### config.mk
export PLATFORM = ihp-sg13g2
export DESIGN_NAME = mem_arbiter_flat
export DESIGN_NICKNAME = d
export VERILOG_FILES = /design/src/rtl/mem_pkg.sv /design/src/rtl/mem_arbiter_if.sv /design/src/rtl/starve_counter.sv /design/src/rtl/mem_arbiter.sv /design/src/flat_wrapper.sv
export SDC_FILE = /design/constraint.sdc
export NUM_CORES = 1
export LEC_CHECK = 0
export ABC_CLOCK_PERIOD_IN_PS = 1000
export BUFFER_PORTS_ARGS = -buffer_cell sg13g2_buf_2
export CORE_UTILIZATION = 46
export CTS_BUF_LIST = sg13g2_buf_8
export DETAILED_ROUTE_END_ITERATION = 12
export PLACE_DENSITY = 0.88
export SLEW_MARGIN = 30
export SYNTH_ARGS = -nofsm -noshare
export SYNTH_HDL_FRONTEND = slang
export SYNTH_SLANG_ARGS = --single-unit
### constraint.sdc
create_clock -name clk -period 1 [get_ports clk]
set_input_delay 0.05 -clock clk [delete_from_list [all_inputs] [get_ports clk]]
set_output_delay 0.05 -clock clk [all_outputs]
set_load 0.005 [all_outputs]
### src/rtl/mem_pkg.sv
// mem_pkg: shared types and constants for the unified-memory arbiter.
//   arb_state_t : arbiter FSM states
//   REQ_ID_I/D  : requester identifiers for trace output
//   WORD_W      : default data/address width
package mem_pkg;

  localparam int WORD_W = 32;

  typedef enum logic [2:0] {
    IDLE   = 3'd0,
    REQ_I  = 3'd1,
    REQ_D  = 3'd2,
    WAIT_I = 3'd3,
    WAIT_D = 3'd4
  } arb_state_t;

  localparam logic REQ_ID_I = 1'b0;
  localparam logic REQ_ID_D = 1'b1;

endpackage

### src/rtl/mem_arbiter_if.sv
// mem_arbiter_if: bundles the fetch (I), memory-stage (D) and memory-side
// signals of the arbiter.
//   slave  : the arbiter's view (takes requests, drives memory)
//   master : the environment's view (pipeline stages plus memory model)
interface mem_arbiter_if #(
  parameter int WORD = 32
);
  // Fetch requester
  logic            i_req;
  logic [WORD-1:0] i_addr;
  logic [WORD-1:0] i_rdata;
  logic            i_valid;
  // Data requester
  logic            d_req;
  logic            d_we;
  logic [WORD-1:0] d_addr;
  logic [WORD-1:0] d_wdata;
  logic [3:0]      d_wmask;
  logic [WORD-1:0] d_rdata;
  logic            d_valid;
  // Memory side
  logic            mem_req;
  logic            mem_we;
  logic [WORD-1:0] mem_addr;
  logic [WORD-1:0] mem_wdata;
  logic [3:0]      mem_wmask;
  logic            mem_ready;
  logic            mem_rvalid;
  logic [WORD-1:0] mem_rdata;

  modport slave (
    input  i_req, i_addr, d_req, d_we, d_addr, d_wdata, d_wmask,
           mem_ready, mem_rvalid, mem_rdata,
    output i_rdata, i_valid, d_rdata, d_valid,
           mem_req, mem_we, mem_addr, mem_wdata, mem_wmask
  );

  modport master (
    output i_req, i_addr, d_req, d_we, d_addr, d_wdata, d_wmask,
           mem_ready, mem_rvalid, mem_rdata,
    input  i_rdata, i_valid, d_rdata, d_valid,
           mem_req, mem_we, mem_addr, mem_wdata, mem_wmask
  );
endinterface

### src/rtl/starve_counter.sv
// starve_counter: saturating counter of cycles the fetch requester has been
// waiting without being served.
//   clk, reset : clock, asynchronous active-low reset
//   inc        : count one more waiting cycle (ignored once at MAX_WAIT)
//   clr        : clear to zero (wins over inc)
//   cnt        : current count
//   at_max     : cnt has reached MAX_WAIT
module starve_counter #(
  parameter int MAX_WAIT = 4,
  parameter int CNT_W    = 3
) (
  input  logic             clk,
  input  logic             reset,
  input  logic             inc,
  input  logic             clr,
  output logic [CNT_W-1:0] cnt,
  output logic             at_max
);

  assign at_max = (cnt == CNT_W'(MAX_WAIT));

  always_ff @(posedge clk or negedge reset) begin
    if (!reset) begin
      cnt <= '0;
    end else if (clr) begin
      cnt <= '0;
    end else if (inc && !at_max) begin
      cnt <= cnt + 1'b1;
    end
  end

endmodule

### src/rtl/mem_arbiter.sv
// mem_arbiter: shares one single-port memory between the fetch stage (I,
// read-only) and the memory stage (D, read/write). One transaction in flight
// at a time; D has priority unless I has lost MAX_WAIT consecutive cycles.
//   clk   : clock, rising edge
//   reset : asynchronous active-low reset
//   bus   : mem_arbiter_if.slave -- I/D request/response and memory port
module mem_arbiter
  import mem_pkg::*;
#(
  parameter int WORD     = WORD_W,
  parameter int MAX_WAIT = 4,
  parameter int CNT_W    = 3
) (
  input  logic           clk,
  input  logic           reset,
  mem_arbiter_if.slave   bus
);

  arb_state_t state, state_nxt;
  logic       cancel, cancel_nxt;
  logic       grant_i, grant_d;
  logic       req, i_vld, d_vld;

  logic [WORD-1:0] addr_q, wdata_q;
  logic            we_q;
  logic [3:0]      wmask_q;

  logic [CNT_W-1:0] wait_cnt;
  logic             at_max;
  logic             cnt_inc, cnt_clr;

  // I is waiting whenever it requests but is not the one being served.
  assign cnt_inc = bus.i_req && (state != REQ_I) && (state != WAIT_I);
  assign cnt_clr = grant_i || !bus.i_req;

  starve_counter #(
    .MAX_WAIT (MAX_WAIT),
    .CNT_W    (CNT_W)
  ) u_starve (
    .clk    (clk),
    .reset  (reset),
    .inc    (cnt_inc),
    .clr    (cnt_clr),
    .cnt    (wait_cnt),
    .at_max (at_max)
  );

  always_ff @(posedge clk or negedge reset) begin
    if (!reset) begin
      state  <= IDLE;
      cancel <= 1'b0;
    end else begin
      state  <= state_nxt;
      cancel <= cancel_nxt;
    end
  end

  always_comb begin
    state_nxt  = state;
    cancel_nxt = 1'b0;
    grant_i    = 1'b0;
    grant_d    = 1'b0;
    req        = 1'b0;
    i_vld      = 1'b0;
    d_vld      = 1'b0;
    case (state)
      IDLE: begin
        if (bus.d_req && !(bus.i_req && at_max)) begin
          grant_d   = 1'b1;
          state_nxt = REQ_D;
        end else if (bus.i_req) begin
          grant_i   = 1'b1;
          state_nxt = REQ_I;
        end
      end
      REQ_I: begin
        // A fetch flush withdraws the request before memory accepts it.
        if (!bus.i_req) begin
          state_nxt = IDLE;
        end else begin
          req = 1'b1;
          if (bus.mem_ready) state_nxt = WAIT_I;
        end
      end
      REQ_D: begin
        req = 1'b1;
        if (bus.mem_ready) state_nxt = WAIT_D;
      end
      WAIT_I: begin
        // The response must still be consumed after a flush, but it is
        // swallowed rather than handed to a fetch stage that moved on.
        if (bus.mem_rvalid) begin
          i_vld     = bus.i_req && !cancel;
          state_nxt = IDLE;
        end else begin
          cancel_nxt = cancel || !bus.i_req;
        end
      end
      WAIT_D: begin
        if (bus.mem_rvalid) begin
          d_vld     = 1'b1;
          state_nxt = IDLE;
        end
      end
      default: state_nxt = IDLE;
    endcase
  end

  // Request fields are captured at grant so the memory sees stable values
  // however long mem_ready stays low.
  always_ff @(posedge clk or negedge reset) begin
    if (!reset) begin
      addr_q  <= '0;
      wdata_q <= '0;
      we_q    <= 1'b0;
      wmask_q <= 4'b0;
    end else if (grant_d) begin
      addr_q  <= bus.d_addr;
      wdata_q <= bus.d_wdata;
      we_q    <= bus.d_we;
      wmask_q <= bus.d_wmask;
    end else if (grant_i) begin
      addr_q  <= bus.i_addr;
      wdata_q <= '0;
      we_q    <= 1'b0;
      wmask_q <= 4'b0;
    end
  end

  assign bus.mem_req   = req;
  assign bus.mem_we    = we_q;
  assign bus.mem_addr  = addr_q;
  assign bus.mem_wdata = wdata_q;
  assign bus.mem_wmask = wmask_q;

  assign bus.i_valid = i_vld;
  assign bus.d_valid = d_vld;
  assign bus.i_rdata = i_vld ? bus.mem_rdata : '0;
  assign bus.d_rdata = d_vld ? bus.mem_rdata : '0;

endmodule
### src/flat_wrapper.sv
// flat-port wrapper written by rule: the top's interface ports become plain ports
module mem_arbiter_flat import mem_pkg::*;
#(
  parameter int WORD     = WORD_W,
  parameter int MAX_WAIT = 4,
  parameter int CNT_W    = 3
)
  (clk, reset, bus_i_req, bus_i_addr, bus_d_req, bus_d_we, bus_d_addr, bus_d_wdata, bus_d_wmask, bus_mem_ready, bus_mem_rvalid, bus_mem_rdata, bus_i_rdata, bus_i_valid, bus_d_rdata, bus_d_valid, bus_mem_req, bus_mem_we, bus_mem_addr, bus_mem_wdata, bus_mem_wmask);
  mem_arbiter_if #(.WORD(WORD)) bus_i ();
  input  logic clk;
  input  logic reset;
  input wire logic [$bits(bus_i.i_req)-1:0] bus_i_req;
  input wire logic [$bits(bus_i.i_addr)-1:0] bus_i_addr;
  input wire logic [$bits(bus_i.d_req)-1:0] bus_d_req;
  input wire logic [$bits(bus_i.d_we)-1:0] bus_d_we;
  input wire logic [$bits(bus_i.d_addr)-1:0] bus_d_addr;
  input wire logic [$bits(bus_i.d_wdata)-1:0] bus_d_wdata;
  input wire logic [$bits(bus_i.d_wmask)-1:0] bus_d_wmask;
  input wire logic [$bits(bus_i.mem_ready)-1:0] bus_mem_ready;
  input wire logic [$bits(bus_i.mem_rvalid)-1:0] bus_mem_rvalid;
  input wire logic [$bits(bus_i.mem_rdata)-1:0] bus_mem_rdata;
  output wire logic [$bits(bus_i.i_rdata)-1:0] bus_i_rdata;
  output wire logic [$bits(bus_i.i_valid)-1:0] bus_i_valid;
  output wire logic [$bits(bus_i.d_rdata)-1:0] bus_d_rdata;
  output wire logic [$bits(bus_i.d_valid)-1:0] bus_d_valid;
  output wire logic [$bits(bus_i.mem_req)-1:0] bus_mem_req;
  output wire logic [$bits(bus_i.mem_we)-1:0] bus_mem_we;
  output wire logic [$bits(bus_i.mem_addr)-1:0] bus_mem_addr;
  output wire logic [$bits(bus_i.mem_wdata)-1:0] bus_mem_wdata;
  output wire logic [$bits(bus_i.mem_wmask)-1:0] bus_mem_wmask;
  assign bus_i.i_req = bus_i_req;
  assign bus_i.i_addr = bus_i_addr;
  assign bus_i.d_req = bus_d_req;
  assign bus_i.d_we = bus_d_we;
  assign bus_i.d_addr = bus_d_addr;
  assign bus_i.d_wdata = bus_d_wdata;
  assign bus_i.d_wmask = bus_d_wmask;
  assign bus_i.mem_ready = bus_mem_ready;
  assign bus_i.mem_rvalid = bus_mem_rvalid;
  assign bus_i.mem_rdata = bus_mem_rdata;
  assign bus_i_rdata = bus_i.i_rdata;
  assign bus_i_valid = bus_i.i_valid;
  assign bus_d_rdata = bus_i.d_rdata;
  assign bus_d_valid = bus_i.d_valid;
  assign bus_mem_req = bus_i.mem_req;
  assign bus_mem_we = bus_i.mem_we;
  assign bus_mem_addr = bus_i.mem_addr;
  assign bus_mem_wdata = bus_i.mem_wdata;
  assign bus_mem_wmask = bus_i.mem_wmask;
  mem_arbiter #(.WORD(WORD), .MAX_WAIT(MAX_WAIT), .CNT_W(CNT_W)) u_core (.clk(clk), .reset(reset), .bus(bus_i));
endmodule
==> results of run 1 <==
[cells in the mapped netlist]
cell / n / area [sq um]
sg13g2_nor2_1: 6 / 43.5
sg13g2_buf_4: 1 / 14.5
sg13g2_o21ai_1: 70 / 635
sg13g2_inv_1: 4 / 21.8
sg13g2_nor2b_1: 1 / 9.07
sg13g2_a21oi_1: 7 / 63.5
sg13g2_nor2b_2: 3 / 38.1
sg13g2_mux2_1: 1 / 18.1
sg13g2_buf_1: 6 / 43.5
sg13g2_and2_1: 101 / 916
sg13g2_nor3_1: 1 / 9.07
sg13g2_buf_8: 9 / 212
sg13g2_nor4_1: 1 / 10.9
sg13g2_nand3b_1: 2 / 25.4
sg13g2_dfrbpq_1: 76 / 3720
sg13g2_buf_16: 3 / 136
sg13g2_a221oi_1: 2 / 29.0
sg13g2_nand3_1: 2 / 18.1
sg13g2_nand2b_1: 3 / 27.2
sg13g2_or3_1: 2 / 25.4
sg13g2_buf_2: 15 / 136
sg13g2_and4_1: 1 / 14.5
sg13g2_or2_1: 1 / 9.07
sg13g2_nor2_2: 1 / 10.9
sg13g2_a21oi_2: 30 / 435
sg13g2_xor2_1: 2 / 29.0
sg13g2_a21o_1: 38 / 483
sg13g2_nand2_1: 34 / 247
sg13g2_nor3_2: 1 / 16.3
[routing by layer]
layer | routed length, um | global-route usage | share of wire
Metal2 | 13400 | 0.304 | 0.54
Metal3 | 10600 | 0.183 | 0.43
Metal4 | 719 | 0.000695 | 0.029
Metal5 | 0 | 0 | 0
[final cells by class]
| type | instances | area [sq um] | area share |
|---|---|---|---|
| repair buffers | 406 | 5140 | 0.409 |
| flip-flops and latches | 76 | 3730 | 0.297 |
| multi-input cells | 310 | 3250 | 0.258 |
| clock buffers | 17 | 401 | 0.0319 |
| clock inverters | 4 | 21.8 | 0.00173 |
| inverters | 4 | 21.8 | 0.00173 |
[through the flow]
step	power (mW)	std cells
5_1_grt	16.4	817
3_5_place_dp	11.3	756
4_1_cts	15.2	810
6_report	15.8	817
2_1_floorplan	9.11	424
3_3_place_gp	11.0	753
[power by group through the flow]
stage               Clock (mW)  Sequential (mW)  Combinational (mW)
finish                    2.09             6.75                6.92
global route              2.22             6.85                7.36
CTS                       2.09             6.69                6.38
detailed placement           0             6.67                4.61
global placement             0             6.63                4.41
floorplan                    0             6.60                2.52
[critical path: cells and delay by family, from the launching register on]
kind	cells	cell delay, ns
DFF	1	0.21
buffers and inverters	3	0.28
and+or+nand+nor	3	0.44
[kinds of logic after synthesis]
logic type | Yosys count | share of synthesized area
flip-flops | 76 | 0.503
AND/OR/NAND/NOR | 160 | 0.192
buffers and inverters | 38 | 0.0762
XOR/XNOR | 2 | 0.00392
multiplexers | 1 | 0.00245
AO/OA/AOI/OAI | 147 | 0.222
[flip-flops by register name (all words and copies together) (netlist names)]
signal                cells
u_core.bus.mem_addr      32
u_core.bus.mem_wdata     32
u_core.bus.mem_wmask      4
u_core.state              3
u_core.u_starve.cnt       3
u_core.bus.mem_we         1
u_core.cancel             1
[worst max path at each step]
stage                    startpoint                        to  slack (ns)  cells after the start
floorplan           u_core.state[1]    u_core.bus.mem_addr[0]        0.05                      7
global placement    u_core.state[0]  u_core.bus.mem_wdata[18]        0.01                      6
detailed placement  u_core.state[2]   u_core.bus.mem_addr[13]       -0.27                      8
CTS                 u_core.state[0]           bus_d_rdata[23]       -0.17                      8
global route        u_core.state[0]           bus_i_rdata[16]       -0.24                      6
finish              u_core.state[0]           bus_i_rdata[16]       -0.19                      6
[what timing repair did]
item,in CTS,in global routing
endpoints found under the hold margin,7,3
resized for setup,110,43
hold buffers,7,3
pin swaps,66,63
setup buffers,26,9
endpoints found under the setup margin,120,138
==> summary.txt, run 1 <==
Setup path
  • Category of the critical setup timing path: reg2out
  • Reg2Reg Setup Slack: -0.18 ns
  • Critical Path, Cell by Cell: nor2b_2 -> and4_2 -> buf_8 -> buf_2 -> and2_1 -> buf_2
  • Highest cell delay on the worst timing path: 0.23 ns
  • Startpoint of the most critical register-to-register path: u_core.state[0]
  • R2R Path End: u_core.bus.mem_wdata[9]
  • Cell repeated most along the worst path: sg13g2_buf_2
  • Slowest cell on the critical path: sg13g2_and4_2
  • Critical path startpoint category: flop
  • Arrival @ worst endpoint: 1.14 ns
  • Endpoint kind of the worst setup timing path: primary output
  • Max FO, Critical Path: 6
  • Worst Path Required: 0.95 ns
  • Count of cells along the worst register-to-register path: 8

Clock network
  • Clock tree root buffer cell: sg13g2_buf_8
  • TritonCTS clock tree: built
  • Number of sinks on the clock net: 76
  • Number of clock buffers inserted by TritonCTS: 17
  • Clock slew at reported path FFs: 0.03 ns
  • Clock insertion delay at the later pin of the skew report: 0.23 ns
  • Deepest clock path buffer count: 2
  • Clock H-tree levels: 4

Synth
  • Synth Warn #: 1
  • Count of cell types in the netlist: 29
  • Synthesized netlist cell count: 424
  • Synthesis-stage register bit count: 76
  • Post-synthesis sequential area ratio: 0.503
  • Avg Cell Area, Syn: 17.5 sq um
  • Synthesized net count: 563
  • Netlist area before placement: 7400 sq um

Route
  • Drt initial violations: 267
  • Residual DRC count: 0
  • First-pass iteration count of the detailed router: 4
  • Count of vias placed by the detailed router: 4589
  • Post-DR wirelength/cell: 30.2 um
  • Via density per instance: 5.62
  • Routed Wire Length: 24.6 mm
  • Number of nets with antenna violations after routing: 0

Power and ir drop
  • Switching share of total power: 0.265
  • Cell leakage power: 359 nW
  • Clock share of power: 0.132
  • Int Pwr: 11.6 mW
  • Part of the total power dissipated in sequential elements: 0.428
  • Largest vdd supply drop: 27.1 mV
  • Switching power: 4.17 mW
  • Comb pwr share: 0.439
  • P per Cell Area: 1250 nW/um^2

GRT
  • Vias in the first global route: 4687
  • First-pass GRT wire length: 34.9 mm
  • Total global routing track utilization: 0.118
  • Leftover overflow at the end of global routing: 0
  • Number of antenna violations at the first check in global routing: 0
  • Pin count of the biggest net entering global routing: 17

STA
  • Final hold violation count: 0
  • Actual transition at the worst max-transition pin: 0.235 ns
  • Final hold slack: 0.0103 ns
  • Max-fanout violation count: 1
  • Worst rel slew slack: 0.906
  • Final-report max-slew violation count: 0
  • Final setup TNS: -19.36 ns
  • Min Tclk post-route: 1.19 ns
  • Setup Viol. Count Final: 137
  • Worst path setup slack after routing: -0.189 ns
  • Achievable clock frequency: 841 MHz
  • Final clock skew: 0.00857 ns
  • Share of the cycle needed by the critical path after routing: 1.19
  • RSZ-0062 raised after global routing: yes

Worst hold path
  • Worst hold-check path type: in2reg
  • Hold Path Cell Cnt: 3
  • Worst hold path endpoint: u_core.bus.mem_addr[6]
  • Hold path startpoint: bus_i_addr[6]

Placed design
  • Standard cell area after detailed placement: 10400 sq um
  • Post-Place Setup Slack: -0.266 ns
  • Global placer's final weighted congestion: 0.629
  • # port buffers: 274
  • Half-perimeter wire length after detailed placement: 18.7 mm

Floorplanning
  • Die Outline Area: 26200 sq um
  • Num tapcells: 0
  • Row count: 33
  • IO Pins: 275
  • Core outline area: 15700 sq um
  • Height of the die: 162 um
  • Initial Util: 0.470
  • Overall die width: 162 um

Finish
  • Share of the core filled with cells: 0.798
  • Proportion of layout cells with a drive suffix above 1: 0.546
  • Final standard cell area without fillers: 12600 sq um
  • Number of filler instances in the final layout: 575
  • Layout-stage area growth over the synthesis result: 69.7%
  • Layout net count: 954
  • Antenna fix cells: 0
  • Commonest cells after routing, fill and taps aside: 289 x sg13g2_buf_2, 101 x sg13g2_and2_1, 73 x sg13g2_dfrbpq_1, 70 x sg13g2_o21ai_1, 57 x sg13g2_buf_8
  • Leading cell type in the layout, fill and taps excluded: sg13g2_buf_2

Outcome
  • Status: finished with violations
  • Violations in the final reports: max-fanout violations, negative setup slack

Flow run
  • Reported max-cap violation count: 0
Power figures use the tool's default switching activity.
==> run 2: changes to the inputs <==
Settings changed: CELL_PAD_IN_SITES_DETAIL_PLACEMENT set to 1, CELL_PAD_IN_SITES_GLOBAL_PLACEMENT set to 2, CORE_UTILIZATION 46 to 27, PLACE_DENSITY 0.88 to 0.87.
==> summary.txt, run 2 (synthesized netlist as in run 1, its figures left out) <==
Floorplanning
  • Die Outline Area: 40200 sq um
  • Core outline area: 26800 sq um
  • Num tapcells: 0
  • Height of the die: 201 um
  • Row count: 43
  • IO Pins: 275
  • Initial Util: 0.276
  • Overall die width: 201 um

Power and ir drop
  • Design Power: 14.7 mW
  • Largest vdd supply drop: 31.4 mV
  • Cell leakage power: 951 nW
  • P per Cell Area: 1200 nW/um^2

Placed design
  • Post-Place Setup Slack: -0.0757 ns
  • Post-Place Cells: 760
  • Global placer's final weighted congestion: 0.643
  • # port buffers: 274
  • Half-perimeter wire length after detailed placement: 21.2 mm

Setup path
  • Critical path startpoint category: flop
  • Category of the critical setup timing path: reg2out
  • Delay-heaviest family, CP: simple AND/OR/NAND/NOR gates
  • Highest cell delay on the worst timing path: 0.20 ns
  • R2R Path End: u_core.bus.mem_addr[30]
  • Count of cells along the worst register-to-register path: 7
  • Slowest cell on the critical path: sg13g2_and4_2
  • Critical Path, Cell by Cell: buf_8 -> nor2b_2 -> and4_2 -> buf_8 -> buf_1 -> and2_1 -> buf_2
  • Number of buffers and inverters on the critical path: 4
  • Startpoint of the most critical register-to-register path: u_core.state[0]
  • Max FO, Critical Path: 7
  • Reg2Reg Setup Slack: -0.14 ns
  • Worst Path Required: 0.95 ns
  • Cell repeated most along the worst path: sg13g2_buf_8
  • Arrival @ worst endpoint: 1.14 ns
  • Critical Path End: bus_i_rdata[7]
  • CP Launch Point: u_core.state[0]
  • Endpoint kind of the worst setup timing path: primary output
  • WP depth: 7

GRT
  • Pin count of the biggest net entering global routing: 17
  • Number of antenna violations at the first check in global routing: 0
  • Leftover overflow at the end of global routing: 0
  • Total global routing track utilization: 0.0842
  • First-pass GRT wire length: 38.1 mm
  • Vias in the first global route: 4973

Outcome
  • Status: finished with violations
  • Violations in the final reports: max-fanout violations, negative setup slack

Clock network
  • TritonCTS clock tree: built
  • Clock H-tree levels: 4
  • Deepest clock path buffer count: 2
  • Clock slew at reported path FFs: 0.03 ns
  • Number of sinks on the clock net: 76
  • Clock insertion delay at the later pin of the skew report: 0.22 ns
  • Number of clock buffers inserted by TritonCTS: 17
  • Clock tree root buffer cell: sg13g2_buf_8

STA
  • Final-report max-slew violation count: 0
  • RSZ-0062 raised after global routing: yes
  • Actual transition at the worst max-transition pin: 0.230 ns
  • Max-fanout violation count: 1
  • Min Tclk post-route: 1.19 ns
  • Achievable clock frequency: 842 MHz
  • Final hold slack: 0.00755 ns
  • Share of the cycle needed by the critical path after routing: 1.19
  • Worst rel slew slack: 0.908
  • Final clock skew: 0.00224 ns
  • Final hold violation count: 0
  • Setup Viol. Count Final: 137
  • Worst path setup slack after routing: -0.188 ns

Route
  • Routed Wire Length: 26.5 mm
  • Residual DRC count: 0
  • Number of nets with antenna violations after routing: 0
  • Post-DR wirelength/cell: 31.8 um
  • Via density per instance: 5.34
  • Drt initial violations: 188
  • Count of vias placed by the detailed router: 4459
  • First-pass iteration count of the detailed router: 4

Finish
  • Leading cell type in the layout, fill and taps excluded: sg13g2_buf_2
  • Layout-stage area growth over the synthesis result: 66.1%
  • Number of filler instances in the final layout: 1859
  • Multi-input gate area in the final layout: 3140 sq um
  • Antenna fix cells: 0
  • Commonest cells after routing, fill and taps aside: 296 x sg13g2_buf_2, 101 x sg13g2_and2_1, 73 x sg13g2_dfrbpq_1, 70 x sg13g2_o21ai_1, 69 x sg13g2_buf_8
  • Post-layout instance count excluding filler cells: 835
  • Proportion of layout cells with a drive suffix above 1: 0.505
  • Layout net count: 972
  • Footprint of the flip-flops and latches: 3730 sq um

Flow run
  • Reported max-cap violation count: 0

Worst hold path
  • Worst hold-check path type: in2reg
[run 2: metrics by stage]
| stage | area, sq um | TNS, ns | utilization |
|---|---|---|---|
| floorplan | 7400 | 0 | - |
| global placement | 10500 | -0.909 | 0.390 |
| detailed placement | 10500 | -2.79 | 0.390 |
| CTS | 11800 | -14.88 | 0.439 |
| global route | 12300 | -23.13 | 0.458 |
| finish | 12300 | -13.65 | 0.458 |
[run 2: worst min-delay path by stage]
stage              startpoint                 endpoint  slack, ns  depth (start not counted)
2_1_floorplan  bus_mem_rvalid            u_core.cancel       0.11                          1
3_3_place_gp   bus_mem_rvalid            u_core.cancel       0.21                          2
3_5_place_dp   bus_mem_rvalid            u_core.cancel       0.22                          2
4_1_cts        bus_i_addr[11]  u_core.bus.mem_addr[11]     0.0005                          3
5_1_grt         bus_i_addr[5]   u_core.bus.mem_addr[5]    -0.0005                          3
6_report       bus_i_addr[17]  u_core.bus.mem_addr[17]      0.008                          3
[run 2: layer usage]
metal	share of wire	vias up	global-route usage	wire (um)
Metal5	0	-	0	0
Metal4	0.0073	0	0	194
Metal3	0.47	46	0.142	12500
Metal2	0.52	2100	0.200	13800
Metal1	-	2313	-	-
[run 2: worst reg2reg max path, stage delays in order (launching register included)]
cell and delay, ns:
sg13g2_dfrbpq_2 0.19, sg13g2_buf_2 0.09, sg13g2_or3_1 0.18, sg13g2_a21oi_2 0.14
sg13g2_buf_8 0.15, sg13g2_buf_8 0.09, sg13g2_o21ai_1 0.06, sg13g2_o21ai_1 0.10
[run 2: layout make-up]
type | count | area share
Clock inverter | 4 | 0.00177
Timing Repair Buffer | 424 | 0.405
Clock buffer | 17 | 0.0326
Inverter | 4 | 0.00177
Sequential cell | 76 | 0.303
Multi-Input combinational cell | 310 | 0.256
[run 2: timing repair]
item	CTS	global route
hold endpoints to repair	15	12
setup buffers	21	13
hold buffers	15	12
pin swaps	62	22
gates resized for setup	60	34
endpoints found under the setup margin	133	139
gates cloned	0	0
[run 2: power by group]
| part | switching, mW | internal [mW] | total, mW |
|---|---|---|---|
| clock | 0.843 | 1.25 | 2.09 |
| combinational | 2.52 | 3.44 | 5.97 |
| sequential | 0.508 | 6.15 | 6.65 |
| total | 3.87 | 10.8 | 14.7 |
==> run 3: changes to the inputs <==
Settings changed: PLACE_DENSITY 0.87 to unset, PLACE_DENSITY_LB_ADDON set to 0.1.
==> summary.txt, run 3 (synthesized netlist as in run 1, its figures left out) <==
Power and ir drop
  • Largest vdd supply drop: 9.19 mV
  • P per Cell Area: 1180 nW/um^2
  • Design Power: 15.4 mW
  • Cell leakage power: 924 nW

Finish
  • Multi-input gate area in the final layout: 3200 sq um
  • Leading cell type in the layout, fill and taps excluded: sg13g2_buf_2
  • Commonest cells after routing, fill and taps aside: 286 x sg13g2_buf_2, 101 x sg13g2_and2_1, 73 x sg13g2_dfrbpq_1, 70 x sg13g2_o21ai_1, 59 x sg13g2_dlygate4sd3_1
  • Footprint of the flip-flops and latches: 3730 sq um
  • Antenna fix cells: 0
  • Layout net count: 994
  • Share of the core filled with cells: 0.488
  • Number of filler instances in the final layout: 1806
  • Layout-stage area growth over the synthesis result: 77.0%
  • Proportion of layout cells with a drive suffix above 1: 0.505

GRT
  • Total global routing track utilization: 0.0875
  • First-pass GRT wire length: 38.6 mm
  • Leftover overflow at the end of global routing: 0
  • Pin count of the biggest net entering global routing: 17
  • Vias in the first global route: 5049
  • Number of antenna violations at the first check in global routing: 0

STA
  • Worst rel slew slack: 0.917
  • Share of the cycle needed by the critical path after routing: 1.16
  • Setup Viol. Count Final: 137
  • RSZ-0062 raised after global routing: yes
  • Final clock skew: 0.00292 ns
  • Final hold violation count: 0
  • Final-report max-slew violation count: 0
  • Actual transition at the worst max-transition pin: 0.207 ns
  • Achievable clock frequency: 860 MHz
  • Min Tclk post-route: 1.16 ns
  • Max-fanout violation count: 1
  • Worst path setup slack after routing: -0.163 ns

Outcome
  • Violations in the final reports: max-fanout violations, negative setup slack
  • Status: finished with violations

Floorplanning
  • Initial Util: 0.276
  • IO Pins: 275
  • Overall die width: 201 um
  • Die Outline Area: 40200 sq um
  • Height of the die: 201 um
  • Row count: 43
  • Num tapcells: 0
  • Core outline area: 26800 sq um

Setup path
  • Endpoint kind of the worst setup timing path: primary output
  • Worst Path Required: 0.95 ns
  • Critical path startpoint category: flop
  • Max FO, Critical Path: 8
  • Count of cells along the worst register-to-register path: 7
  • Category of the critical setup timing path: reg2out
  • Arrival @ worst endpoint: 1.11 ns
  • Reg2Reg Setup Slack: -0.11 ns
  • Startpoint of the most critical register-to-register path: u_core.state[2]
  • R2R Path End: u_core.bus.mem_addr[30]

Placed design
  • Half-perimeter wire length after detailed placement: 21.8 mm
  • Global placer's final weighted congestion: 0.658
  • # port buffers: 274

Clock network
  • Clock H-tree levels: 4
  • TritonCTS clock tree: built
  • Clock slew at reported path FFs: 0.03 ns
  • Deepest clock path buffer count: 2
  • Clock insertion delay at the later pin of the skew report: 0.23 ns
  • Number of clock buffers inserted by TritonCTS: 17
  • Clock tree root buffer cell: sg13g2_buf_8
  • Number of sinks on the clock net: 76

Worst hold path
  • Worst hold-check path type: in2reg
  • Worst hold path endpoint: u_core.bus.mem_addr[14]
  • Hold path startpoint: bus_i_addr[14]
  • Hold Path Cell Cnt: 3

Route
  • Drt initial violations: 143
  • Routed Wire Length: 26.8 mm
  • Via density per instance: 5.24
  • Post-DR wirelength/cell: 31.3 um
  • First-pass iteration count of the detailed router: 4
  • Count of vias placed by the detailed router: 4492
  • Residual DRC count: 0
  • Number of nets with antenna violations after routing: 0

Flow run
  • Reported max-cap violation count: 0
run 3: final cells by class:
cell class,instances,share of cell area
Clock buffer,17,0.0306
Clock inverter,4,0.00166
Timing Repair Buffer,446,0.437
Inverter,4,0.00166
Sequential cell,76,0.285
Multi-Input combinational cell,310,0.244
run 3: worst max-delay path: stages (launching register included):
cell	delay, ns
sg13g2_dfrbpq_2	0.18
sg13g2_buf_2	0.07
sg13g2_nor2b_2	0.10
sg13g2_and4_2	0.17
sg13g2_buf_8	0.10
sg13g2_buf_8	0.08
sg13g2_and2_1	0.09
sg13g2_buf_2	0.08
run 3: layer usage:
metal	wire (um)	track usage
Metal2	15200	0.225
Metal3	11300	0.132
Metal4	292	0.00244
Metal5	0	0
run 3: how the worst max path moves through the flow:
| stage | cells after the start | slack [ns] | to | from |
|---|---|---|---|---|
| 2_1_floorplan | 7 | 0.05 | u_core.bus.mem_addr[0] | u_core.state[1] |
| 3_3_place_gp | 5 | -0.1 | u_core.state[1] | u_core.state[1] |
| 3_5_place_dp | 6 | -0.09 | bus_i_rdata[26] | u_core.state[0] |
| 4_1_cts | 7 | -0.19 | bus_i_rdata[2] | u_core.state[0] |
| 5_1_grt | 7 | -0.23 | bus_i_rdata[2] | u_core.state[0] |
| 6_report | 7 | -0.16 | bus_i_rdata[16] | u_core.state[0] |
run 3: through the flow:
| stage | setup WS (ns) | std cells | TNS, ns | hold WS, ns | cell area (sq um) |
|---|---|---|---|---|---|
| floorplan | 0.0487 | 424 | 0 | 0.111 | 7400 |
| global placement | -0.0981 | 750 | -2.66 | 0.224 | 10400 |
| detailed placement | -0.0899 | 750 | -4.12 | 0.221 | 10400 |
| CTS | -0.192 | 842 | -13.34 | 0.00000468 | 12300 |
| global route | -0.232 | 857 | -21.01 | 0.00258 | 13100 |
| finish | -0.163 | 857 | -12.05 | 0.00530 | 13100 |
run 3: power breakdown:
group	switching, mW	total (mW)	internal [mW]
clock	0.821	2.07	1.25
combinational	2.59	6.68	4.10
sequential	0.504	6.65	6.15
total	3.91	15.4	11.5
run 3: what timing repair did:
action	in CTS	in global routing
setup buffers	17	11
hold buffers	54	5
endpoints found under the hold margin	54	5
setup endpoints to repair	131	140
pin swaps	52	37
gates resized for setup	58	65
